[config.mk]
export PLATFORM = ihp-sg13g2
export DESIGN_NAME = serial_adder
export DESIGN_NICKNAME = d
export VERILOG_FILES = /design/src/rtl/serial_adder.sv
export SDC_FILE = /design/constraint.sdc
export NUM_CORES = 1
export LEC_CHECK = 0
export BUFFER_PORTS_ARGS = -buffer_cell sg13g2_buf_4
export CAP_MARGIN = 20
export CORE_MARGIN = 20
export CORE_UTILIZATION = 45
export DETAILED_ROUTE_END_ITERATION = 16
export PLACE_DENSITY_LB_ADDON = 0.1
export SYNTH_ARGS = -nofsm -noshare
export SYNTH_HDL_FRONTEND = slang
export SYNTH_SLANG_ARGS = --single-unit
[constraint.sdc]
create_clock -name clk -period 0.96 [get_ports clk]
set_clock_uncertainty 0.05 [all_clocks]
set_input_delay 0 -clock clk [delete_from_list [all_inputs] [get_ports clk]]
set_output_delay 0 -clock clk [all_outputs]
set_load 0.005 [all_outputs]
[src/rtl/serial_adder.sv]
// Bit-serial unsigned adder: one full-add per clock, LSB first, with a registered
// carry between bit positions and a start/busy/done handshake.
module serial_adder #(
  parameter int WIDTH = 8
) (
  input  logic             clk,
  input  logic             rst_n,
  input  logic             start,
  input  logic [WIDTH-1:0] a,
  input  logic [WIDTH-1:0] b,
  output logic             busy,
  output logic             done,
  output logic [WIDTH-1:0] sum,
  output logic             carry_out
);

  localparam int CW = $clog2(WIDTH);
  localparam logic [CW-1:0] LAST = CW'(WIDTH - 1);

  typedef enum logic [1:0] {
    IDLE  = 2'd0,
    SHIFT = 2'd1,
    DONE  = 2'd2
  } state_t;

  state_t           r_state;
  state_t           w_next;
  logic [WIDTH-1:0] r_a;
  logic [WIDTH-1:0] r_b;
  logic [WIDTH-1:0] r_sum;
  logic             r_c;
  logic             r_cout;
  logic [CW-1:0]    r_cnt;
  logic [1:0]       w_ha0;
  logic [1:0]       w_ha1;
  logic             w_s;
  logic             w_c;
  logic             w_last;

  // Returns {carry, sum}.
  function automatic logic [1:0] half_add(input logic x, input logic y);
    return {x & y, x ^ y};
  endfunction

  always_comb begin
    w_ha0  = half_add(r_a[0], r_b[0]);
    w_ha1  = half_add(w_ha0[0], r_c);
    w_s    = w_ha1[0];
    w_c    = w_ha0[1] | w_ha1[1];
    w_last = (r_cnt == LAST);
  end

  always_ff @(posedge clk or negedge rst_n) begin
    if (!rst_n) r_state <= IDLE;
    else        r_state <= w_next;
  end

  always_comb begin
    w_next = r_state;
    case (r_state)
      IDLE:    if (start) w_next = SHIFT;
      SHIFT:   if (w_last) w_next = DONE;
      DONE:    w_next = IDLE;
      default: w_next = IDLE;
    endcase
  end

  // The counter stops at the last bit so it never wraps inside one addition.
  always_ff @(posedge clk or negedge rst_n) begin
    if (!rst_n) begin
      r_a    <= '0;
      r_b    <= '0;
      r_sum  <= '0;
      r_c    <= 1'b0;
      r_cout <= 1'b0;
      r_cnt  <= '0;
    end else begin
      case (r_state)
        IDLE: begin
          if (start) begin
            r_a   <= a;
            r_b   <= b;
            r_c   <= 1'b0;
            r_cnt <= '0;
          end
        end
        SHIFT: begin
          r_a   <= r_a >> 1;
          r_b   <= r_b >> 1;
          r_sum <= {w_s, r_sum[WIDTH-1:1]};
          r_c   <= w_c;
          if (w_last) r_cout <= w_c;
          else        r_cnt  <= r_cnt + CW'(1);
        end
        default: ;
      endcase
    end
  end

  assign busy      = (r_state != IDLE);
  assign done      = (r_state == DONE);
  assign sum       = r_sum;
  assign carry_out = r_cout;

endmodule

After elaboration in Yosys (flattened, before gate mapping) --
Index checks and enable logic that the tools add are counted.
Word-level totals: register bits after elaboration 31, output and inout bits 11, input bits 19
Cells by class: equal/unequal tests 6, muxes and demuxes 12, bitwise logic cells 5, reductions and logical operators 7, add/subtract/negate cells 1
Operators by type and width (number):
- case mux 8 bit (2 select lines) | 2
- 2-to-1 mux 8 bit | 2
- 2-to-1 mux 3 bit | 2
- inequality test 2 bit, second input constant | 3
- case mux 3 bit (2 select lines) | 1
- AND reduction 2 bit | 3
- 2-to-1 mux 2 bit | 2
- case mux 2 bit (2 select lines) | 1
- nonzero test 2 bit | 2
- adder 3 x 1 -> 3 bit, second input constant | 1
- equality test 3 bit, second input constant | 1
- AND reduction 3 bit | 1
- AND 1 bit | 2
- equality test 2 x 1 -> 1 bit, second input constant | 1
- equality test 2 bit, second input constant | 1
- zero test 2 bit | 1
- case mux 1 bit (2 select lines) | 1
- XOR 1 bit | 2
- 2-to-1 mux 1 bit | 1
- OR 1 bit | 1

Logic depth before layout (Yosys ltp) --
Gate-level depths: netlist (run 1).
depth after elaboration 4, gate-level depth with buffers 6, depth with buffers taken out 3

Least setup slack after synthesis (run 1) --
No wires, ideal clock.
path type register to register, start point register r_state[1], end point register r_cout (netlist: carry_out), stages on the path, launching flop included 6, data arrival time 0.713 ns, slack 0.075 ns, setup time 0.122 ns, cells stage by stage dfrbpq_1 nand2b_2 buf_8 buf_16 nor3_2 mux2_1
On the way: word-level cells in the longest chain between the ends 2
RTL lines:
- start: declaration | RTL line 26 | state_t r_state;
- start signal: assignment | RTL line 55 | else r_state <= w_next;
- equality test 2 x 1 -> 1 bit | RTL line 78 | case (r_state)
- AND reduction 2 bit (no line)
- end signal: assignment | RTL line 92 | if (w_last) r_cout <= w_c;
- end: declaration | RTL line 32 | logic r_cout;
Every way passes these cells. A chain may end at the register's enable or synchronous reset.

Final worst setup path (run 1) --
Ends and elaborated chain as after synthesis.

==> flow_summary.toml, run 1 <==
[timing]
setup_viol = 0
slew_violations = 0
tightest_slew_ns = 0.2322
postLayoutSetupSlackWorst_ns = 0.04512
tns_ns = 0
rsz0062_at_grt = "false"
drv_fanout = 0
finalCriticalPeriod_ns = 0.9149
max_freq_mhz = 1093
finalHoldViolCount = 0
slew_headroom = 0.9074
finalCritPeriodShare = 0.9530

[floorplanning]
initial_utilization = 0.4910
dieArea_mm2 = 0.01388
taps = 0
num_rows = 19
ios = 30
coreArea_mm2 = 0.005550
die_w_um = 117.8
fp.dieH_um = 117.8

[worst_setup_path]
path_cells = "nand2b_2 -> buf_1 -> nor3_2 -> mux2_1"
crit_type = "register to register"
worst_path_largest_cell_delay_ns = 0.21
slowest_stage = "dfrbpq_1"
worstPathRequired_ns = 1.01
arrival_ns = 0.96
crit_buf_inv = 1
cp-end-kind = "register"
path_max_fanout = 4
startpoint_type = "register"
path_delay_family = "simple AND/OR/NAND/NOR gates"

[clock_tree]
cts_tree = "done"
cts.clk_slew.worst_paths_ns = 0.04
cts_root_buf = "buf_4"
cts-buffers-inserted = 9
htree_levels = 3
clk_latency_ns = 0.21
cts_buffer_depth = 2
numClockSinks = 31
cts_setup_buffers = 0

[placement]
hpwlAfterDp_mm = 3.550
portBuffers = 29
place_ws_ns = 0.05057
gp_congestion = 0.4865

[synthesis]
synth-compound-area-share = 0.07321
synthMuxAreaShare = 0.2131
yosysWarnings = 1
synth_top_area_cell = "dfrbpq_1"
synth_area_leaders = "dfrbpq_1, mux2_1, buf_8, o21ai_1, nand2_1"
synth_common_cells = "mux2_1, dfrbpq_1, nand2_1, o21ai_1, a21oi_1"
synth-simple-area-share = 0.07990
syn_nets = 138
synth.cell_area_mm2 = 0.002725
synth_cells = 119
avgSynthCellArea_um2 = 22.90
yosysMostFrequentCell = "mux2_1"
synthXorXnorAreaFrac = 0.01065
synth.distinct_cells = 24
ys_ff_latch = 31
synth_top_area_frac = 0.5573
synth_comb_area_leader = "multiplexers"
synth_seq_area_share = 0.5573
synthFlopType = "dfrbpq_1"

[routing]
metal3WireLength_mm = 1.961
dr.pass1.iters = 4
metal4_length_um = 62
routed.top_layer = "Metal4"
first_iter_violations = 17
wirelength_metal2_mm = 2.435
drc = 0
wl_per_cell_um = 25.92
via_count = 987
vias_per_cell = 5.738
antenna_left = 0
finalWirelength_mm = 4.458

[grt]
grt_max_degree = 9
grt.total_usage = 0.04765
antenna_found_initial = 0
grt_pass1_wl_mm = 7.063
grt_pass1_vias = 1100
grt-ovfl-total = 0

[finish]
n_fill_cell = 276
drive_gt1_frac = 0.2791
multiInputGateArea_mm2 = 0.001027
n_antenna_cell = 0
nets = 192
seq_area_mm2 = 0.001520
area_growth_pct = 23.17

[pwr]
ir_drop_uv = 12130
p_leak_nw = 163.7
p_per_area_mw_per_mm2 = 1671

[worst_hold_path]
hold_path_class = "input pin to register"

[outcome]
outcome = "finished, final reports clean"

[job]
drv_cap = 0
## through the flow
step                        util  power [W]  area (um^2)  hold slack (ns)  cells
after global routing      0.6048   0.005918         3357          0.01025    172
after global placement    0.5669   0.004936         3146           0.1662    158
after floorplan                -   0.004508         2725          0.04701    119
after detailed placement  0.5669   0.004989         3146           0.1637    158
final                     0.6048   0.005608         3357          0.02368    172
after CTS                 0.6035   0.005655         3349          0.01716    172
## state kept, by name, indices dropped and copies added (netlist names)
| register | cells |
|---|---|
| carry_out | 1 |
| r_a | 8 |
| sum | 8 |
| r_b | 8 |
| r_cnt | 3 |
| r_c | 1 |
| r_state | 2 |
## layout make-up
type | instances | area share
Sequential cell | 31 | 0.4530
Multi-Input combinational cell | 78 | 0.3059
Timing Repair Buffer | 50 | 0.1951
Inverter | 3 | 0.005405
Clock inverter | 1 | 0.001622
Clock buffer | 9 | 0.03892
## power breakdown
group          switching, W  total (W)  internal, W
logic              0.000722    0.00206      0.00134
clock network      0.000287   0.000632     0.000345
registers          0.000271    0.00291      0.00264
total               0.00128    0.00561      0.00433
## worst min-delay path, cell delays in order
cell      delay, ns
buf_4          0.06
nand3b_1       0.04
a21oi_1        0.07
a21o_1         0.08
## placed cells by master, fill, tap and decap left out, types with 3 or more instances in the layout
master	n
buf_4	39
dfrbpq_1	30
nor2b_1	3
nor2_1	3
a21o_1	4
buf_2	3
dlygate4sd3_1	4
mux2_1	32
buf_1	11
nand2_1	9
o21ai_1	9
a21oi_1	5
inv_1	3
## metal layers
layer   global-route usage  vias up
Metal1                   -      549
Metal5                   0        -
Metal4                   0        0
Metal3             0.07831       10
Metal2              0.1171      428
## cell families after synthesis
kind of cell	Yosys count
and+or+nand+nor	24
buffers and inverters	10
AOI/OAI and AO/OA	20
muxes	32
DFF	31
xor gates and xnor gates	2
## final timing paths
path | slack, ns | endpoint | from | depth (start not counted)
min in group asynchronous | 0.32 | r_b[3] | rst_n | 2
max | 0.05 | carry_out | r_state[1] | 4
min | 0.02 | r_b[2] | b[2] | 4
max in group asynchronous | 0.24 | r_a[7] | rst_n | 3
min reg2reg | 0.25 | sum[7] | sum[7] | 2
max reg2reg | 0.05 | carry_out | r_state[1] | 4
## timing repair
action / in CTS / in global routing
endpoints found under the hold margin: 7 / 0
hold buffers: 4 / 0
setup endpoints to repair: 1 / 3
gates resized for setup: 1 / 2
Power figures use the tool's default switching activity.
==> run 2: changes to the inputs <==
--- a/config.mk
+++ b/config.mk
@@ -14,3 +14,4 @@
 export SYNTH_ARGS = -nofsm -noshare
 export SYNTH_HDL_FRONTEND = slang
 export SYNTH_SLANG_ARGS = --single-unit
+export TNS_END_PERCENT = 10
==> constraint.sdc (replaced) <==
create_clock -name clk -period 0.9 [get_ports clk]
set_clock_uncertainty 0.05 [all_clocks]
set_input_delay 0 -clock clk [delete_from_list [all_inputs] [get_ports clk]]
set_output_delay 0 -clock clk [all_outputs]
set_load 0.005 [all_outputs]
==> flow_summary.toml, run 2 (synthesis gave the netlist of run 1 again) <==
[placement]
gp_congestion = 0.4935
hpwlAfterDp_mm = 3.444
portBuffers = 29
postPlaceCellArea_mm2 = 0.003172

[floorplanning]
fp.dieH_um = 117.8
dieArea_mm2 = 0.01388
taps = 0
coreArea_mm2 = 0.005550
initial_utilization = 0.4910
die_w_um = 117.8
ios = 30
num_rows = 19

[worst_setup_path]
startpoint = "r_state[1]"
cp-end-kind = "register"
worst_path_largest_cell_delay_ns = 0.19
crit_type = "register to register"
worstPathRequired_ns = 0.95
path_cells = "nand2b_2 -> buf_8 -> mux2_1 -> mux2_1"
cpMostUsedCell = "mux2_1"
slowest_stage = "dfrbpq_2"
timing.rr.start = "r_state[1]"
arrival_ns = 0.94
path_max_fanout = 8
startpoint_type = "register"

[clock_tree]
clk_latency_ns = 0.22
htree_levels = 3
cts.clk_slew.worst_paths_ns = 0.04
numClockSinks = 31
cts-buffers-inserted = 9
cts_buffer_depth = 2
cts_root_buf = "buf_4"
cts_tree = "done"

[routing]
vias_per_cell = 5.742
first_iter_violations = 57
dr.pass1.iters = 4
wl_per_cell_um = 24.89
finalWirelength_mm = 4.431
antenna_left = 0
via_count = 1022
drc = 0

[pwr]
p_sw_frac = 0.2259
pwr-share-seq = 0.511
p_sw_w = 0.001371
p_per_area_mw_per_mm2 = 1762
ir_drop_uv = 11920
p_comb_frac = 0.378
p_leak_nw = 159.9
clkPwrFrac = 0.111
intPower_w = 0.004697

[grt]
grt_max_degree = 9
grt.total_usage = 0.04905
gr-max-usage-layer = "Metal2"
antenna_found_initial = 0
grt_pass1_wl_mm = 7.329
grt_use_metal2 = 0.1218
grt_util_metal4 = 0
grt-ovfl-total = 0
grt_pass1_vias = 1146
use_metal3 = 0.07959

[timing]
finalCriticalPeriod_ns = 0.8891
finalHoldWorstSlack_ns = 0.02074
rsz0062_at_grt = "true"
setup_viol = 0
max_freq_mhz = 1125
drv_fanout = 0
slew_headroom = 0.9150
tightest_slew_ns = 0.2132
finalHoldViolCount = 0
slew_violations = 0
finalCritPeriodShare = 0.9879

[finish]
mostFrequentLayoutCells = "buf_4, mux2_1, dfrbpq_1"
area_growth_pct = 26.36
design_area_mm2 = 0.003444
nets = 198
drive_gt1_frac = 0.3090
final_common_cell = "buf_4"
n_antenna_cell = 0

[worst_hold_path]
min_from = "start"
hold_path_class = "input pin to register"

[outcome]
outcome = "finished, final reports clean"

[job]
drv_cap = 0
## run 2: cell count changes in the layout (fill, tap and decap cells not counted)
cell,delta
buf_2,+3
buf_4,+1
buf_8,+1
dfrbpq_1,-1
dfrbpq_2,+1
dlygate4sd3_1,+1
nor2b_1,-1
nor2b_2,+1
## run 2: metal layers
layer,vias up,wire (um)
Metal1,563,-
Metal2,448,2333
Metal3,11,2024
Metal4,0,73
Metal5,-,0
## run 2: layout make-up
cell class              count  area (um^2)
flip-flops and latches     31         1522
multi-input cells          78         1031
fillers                   268         2107
repair buffers             56        736.6
clock inverters             1        5.443
clock buffers               9        130.6
inverters                   3        18.14
## run 2: final timing paths
check	depth (start not counted)	end	slack (ns)
setup / recovery	4	r_a[4]	0.01
min in group asynchronous	2	r_b[7]	0.31
hold / removal	4	r_cnt[1]	0.02
max in group asynchronous	4	r_b[2]	0.20
hold reg to reg	2	sum[7]	0.25
setup reg to reg	4	r_a[4]	0.01
## run 2: per-stage QoR
stage	std cells	setup WS (ns)	TNS, ns	total power [W]	utilization
after floorplan	119	0.01475	0	0.004809	-
after global placement	163	0.004944	0	0.005230	0.5714
after detailed placement	163	-0.01357	-0.01556	0.005284	0.5714
after CTS	177	-0.01853	-0.08101	0.006077	0.6159
after global routing	178	-0.02641	-0.1876	0.006406	0.6205
final	178	0.01092	0	0.006068	0.6205
## run 2: power groups by stage
stage / Combinational, W / Clock, W / Sequential (W)
global placement: 0.00213 / 0 / 0.00310
CTS: 0.00228 / 0.000689 / 0.00311
detailed placement: 0.00217 / 0 / 0.00312
floorplan: 0.00176 / 0 / 0.00305
finish: 0.00229 / 0.000672 / 0.00310
global route: 0.00250 / 0.000744 / 0.00317
## run 2: repair_timing
item                                    in CTS  in global routing
pin swaps                                    0                  1
endpoints found under the setup margin      16                 23
endpoints found under the hold margin        7                  0
hold buffers                                 5                  0
resized for setup                            5                  5
setup buffers                                0                  1
## run 2: critical path: cells and delay by family, from the launching register on
family	cells	cell delay [ns]
buffers and inverters	1	0.12
multiplexers	2	0.25
AND/OR/NAND/NOR	1	0.16
flip-flops	1	0.19
==> run 3: changes to the inputs <==
--- a/config.mk
+++ b/config.mk
@@ -6,11 +6,11 @@
 export NUM_CORES = 1
 export LEC_CHECK = 0
 export BUFFER_PORTS_ARGS = -buffer_cell sg13g2_buf_4
-export CAP_MARGIN = 20
+export CAP_MARGIN = 10
 export CORE_MARGIN = 20
 export CORE_UTILIZATION = 45
 export DETAILED_ROUTE_END_ITERATION = 16
-export PLACE_DENSITY_LB_ADDON = 0.1
+export PLACE_DENSITY = 0.68
 export SYNTH_ARGS = -nofsm -noshare
 export SYNTH_HDL_FRONTEND = slang
 export SYNTH_SLANG_ARGS = --single-unit
==> flow_summary.toml, run 3 (synthesis gave the netlist of run 1 again) <==
[outcome]
outcome = "finished, final reports clean"

[pwr]
clkPwrFrac = 0.111
ir_drop_uv = 11840
p_comb_frac = 0.379
p_sw_w = 0.001375
pwr-share-seq = 0.510
p_per_area_mw_per_mm2 = 1773
p_leak_nw = 160.5
p_sw_frac = 0.2259
intPower_w = 0.004710

[worst_setup_path]
timing.rr.start = "r_state[1]"
worstPathRequired_ns = 0.95
rr_worst_depth = 4
startpoint_type = "register"
startpoint = "r_state[1]"
crit_type = "register to register"
arrival_ns = 0.93
path_max_fanout = 8
cp-end-kind = "register"

[routing]
first_iter_violations = 44
wirelength_metal2_mm = 2.406
metal3WireLength_mm = 1.839
finalWirelength_mm = 4.296
metal4_length_um = 50
dr.pass1.iters = 4
drc = 0
vias_per_cell = 5.794
via_count = 1014
wl_per_cell_um = 24.55
antenna_left = 0

[grt]
grt_max_degree = 9
grt.total_usage = 0.04662
grt_pass1_wl_mm = 6.804
grt-ovfl-total = 0
antenna_found_initial = 0
grt_pass1_vias = 1101

[floorplanning]
ios = 30
fp.dieH_um = 117.8
initial_utilization = 0.4910
dieArea_mm2 = 0.01388
die_w_um = 117.8
taps = 0
coreArea_mm2 = 0.005550
num_rows = 19

[finish]
area_growth_pct = 25.97
design_area_mm2 = 0.003433
nets = 195
final_common_cell = "buf_4"
n_antenna_cell = 0
mostFrequentLayoutCells = "buf_4, mux2_1, dfrbpq_1"
drive_gt1_frac = 0.2971

[clock_tree]
cts_root_buf = "buf_4"
cts_tree = "done"
cts-buffers-inserted = 9
cts.clk_slew.worst_paths_ns = 0.04
htree_levels = 3
cts_buffer_depth = 2
clk_latency_ns = 0.22
numClockSinks = 31

[timing]
finalCriticalPeriod_ns = 0.8799
rsz0062_at_grt = "true"
setup_viol = 0
finalHoldWorstSlack_ns = 0.02303
tightest_slew_ns = 0.2325
drv_fanout = 0
finalHoldViolCount = 0
slew_headroom = 0.9073
slew_violations = 0
finalCritPeriodShare = 0.9777
max_freq_mhz = 1136

[job]
drv_cap = 0

[placement]
portBuffers = 29
hpwlAfterDp_mm = 3.245
gp_congestion = 0.5096
postPlaceCellArea_mm2 = 0.003152

[worst_hold_path]
hold_path_class = "input pin to register"
hold_path_depth = 3
min_from = "a[2]"
-- run 3: cell type report --
class	instances	area (um^2)
Clock buffer	9	130.6
Multi-Input combinational cell	78	1027
Sequential cell	31	1520
Fill cell	273	2117
Clock inverter	1	5.443
Timing Repair Buffer	53	731.2
Inverter	3	18.14
-- run 3: stage by stage --
stage / utilization / cells / worst slack [ns] / total power [W] / setup TNS, ns
3_5_place_dp: 0.5678 / 156 / -0.07026 / 0.005315 / -0.4657
3_3_place_gp: 0.5678 / 156 / -0.02688 / 0.005263 / -0.1821
6_report: 0.6185 / 175 / 0.02008 / 0.006085 / 0
5_1_grt: 0.6185 / 175 / -0.02066 / 0.006410 / -0.1925
2_1_floorplan: - / 119 / 0.01475 / 0.004809 / 0
4_1_cts: 0.6136 / 173 / 0.003321 / 0.006111 / 0
-- run 3: routing by layer --
metal | track usage | vias up | part of all wire
Metal5 | 0 | - | 0
Metal4 | 0 | 0 | 0.012
Metal3 | 0.07163 | 12 | 0.43
Metal2 | 0.1212 | 450 | 0.56
Metal1 | - | 552 | -
-- run 3: worst paths after layout --
kind,end,slack (ns)
min in group asynchronous,r_c,0.30
min,r_a[2],0.02
max,carry_out,0.02
max in group asynchronous,r_a[7],0.20
max reg2reg,carry_out,0.02
min reg2reg,r_b[7],0.26
-- run 3: power by group through the flow --
stage	registers, W	clock network, W	logic (W)
final	0.00310	0.000677	0.00231
after global routing	0.00315	0.000765	0.00249
after CTS	0.00310	0.000697	0.00231
after detailed placement	0.00312	0	0.00219
after global placement	0.00310	0	0.00216
after floorplan	0.00305	0	0.00176
-- run 3: critical path, stage by stage, from the launching register on --
cell and delay (ns):
dfrbpq_2 0.19, nand2b_2 0.14, buf_8 0.12, nor3_2 0.09, mux2_1 0.18
-- run 3: repair_timing --
action | 4_1_cts | 5_1_grt
setup buffers | 2 | 1
hold endpoints to repair | 8 | 2
resized for setup | 5 | 2
setup endpoints to repair | 27 | 27
hold buffers | 5 | 1
pin swaps | 2 | 0
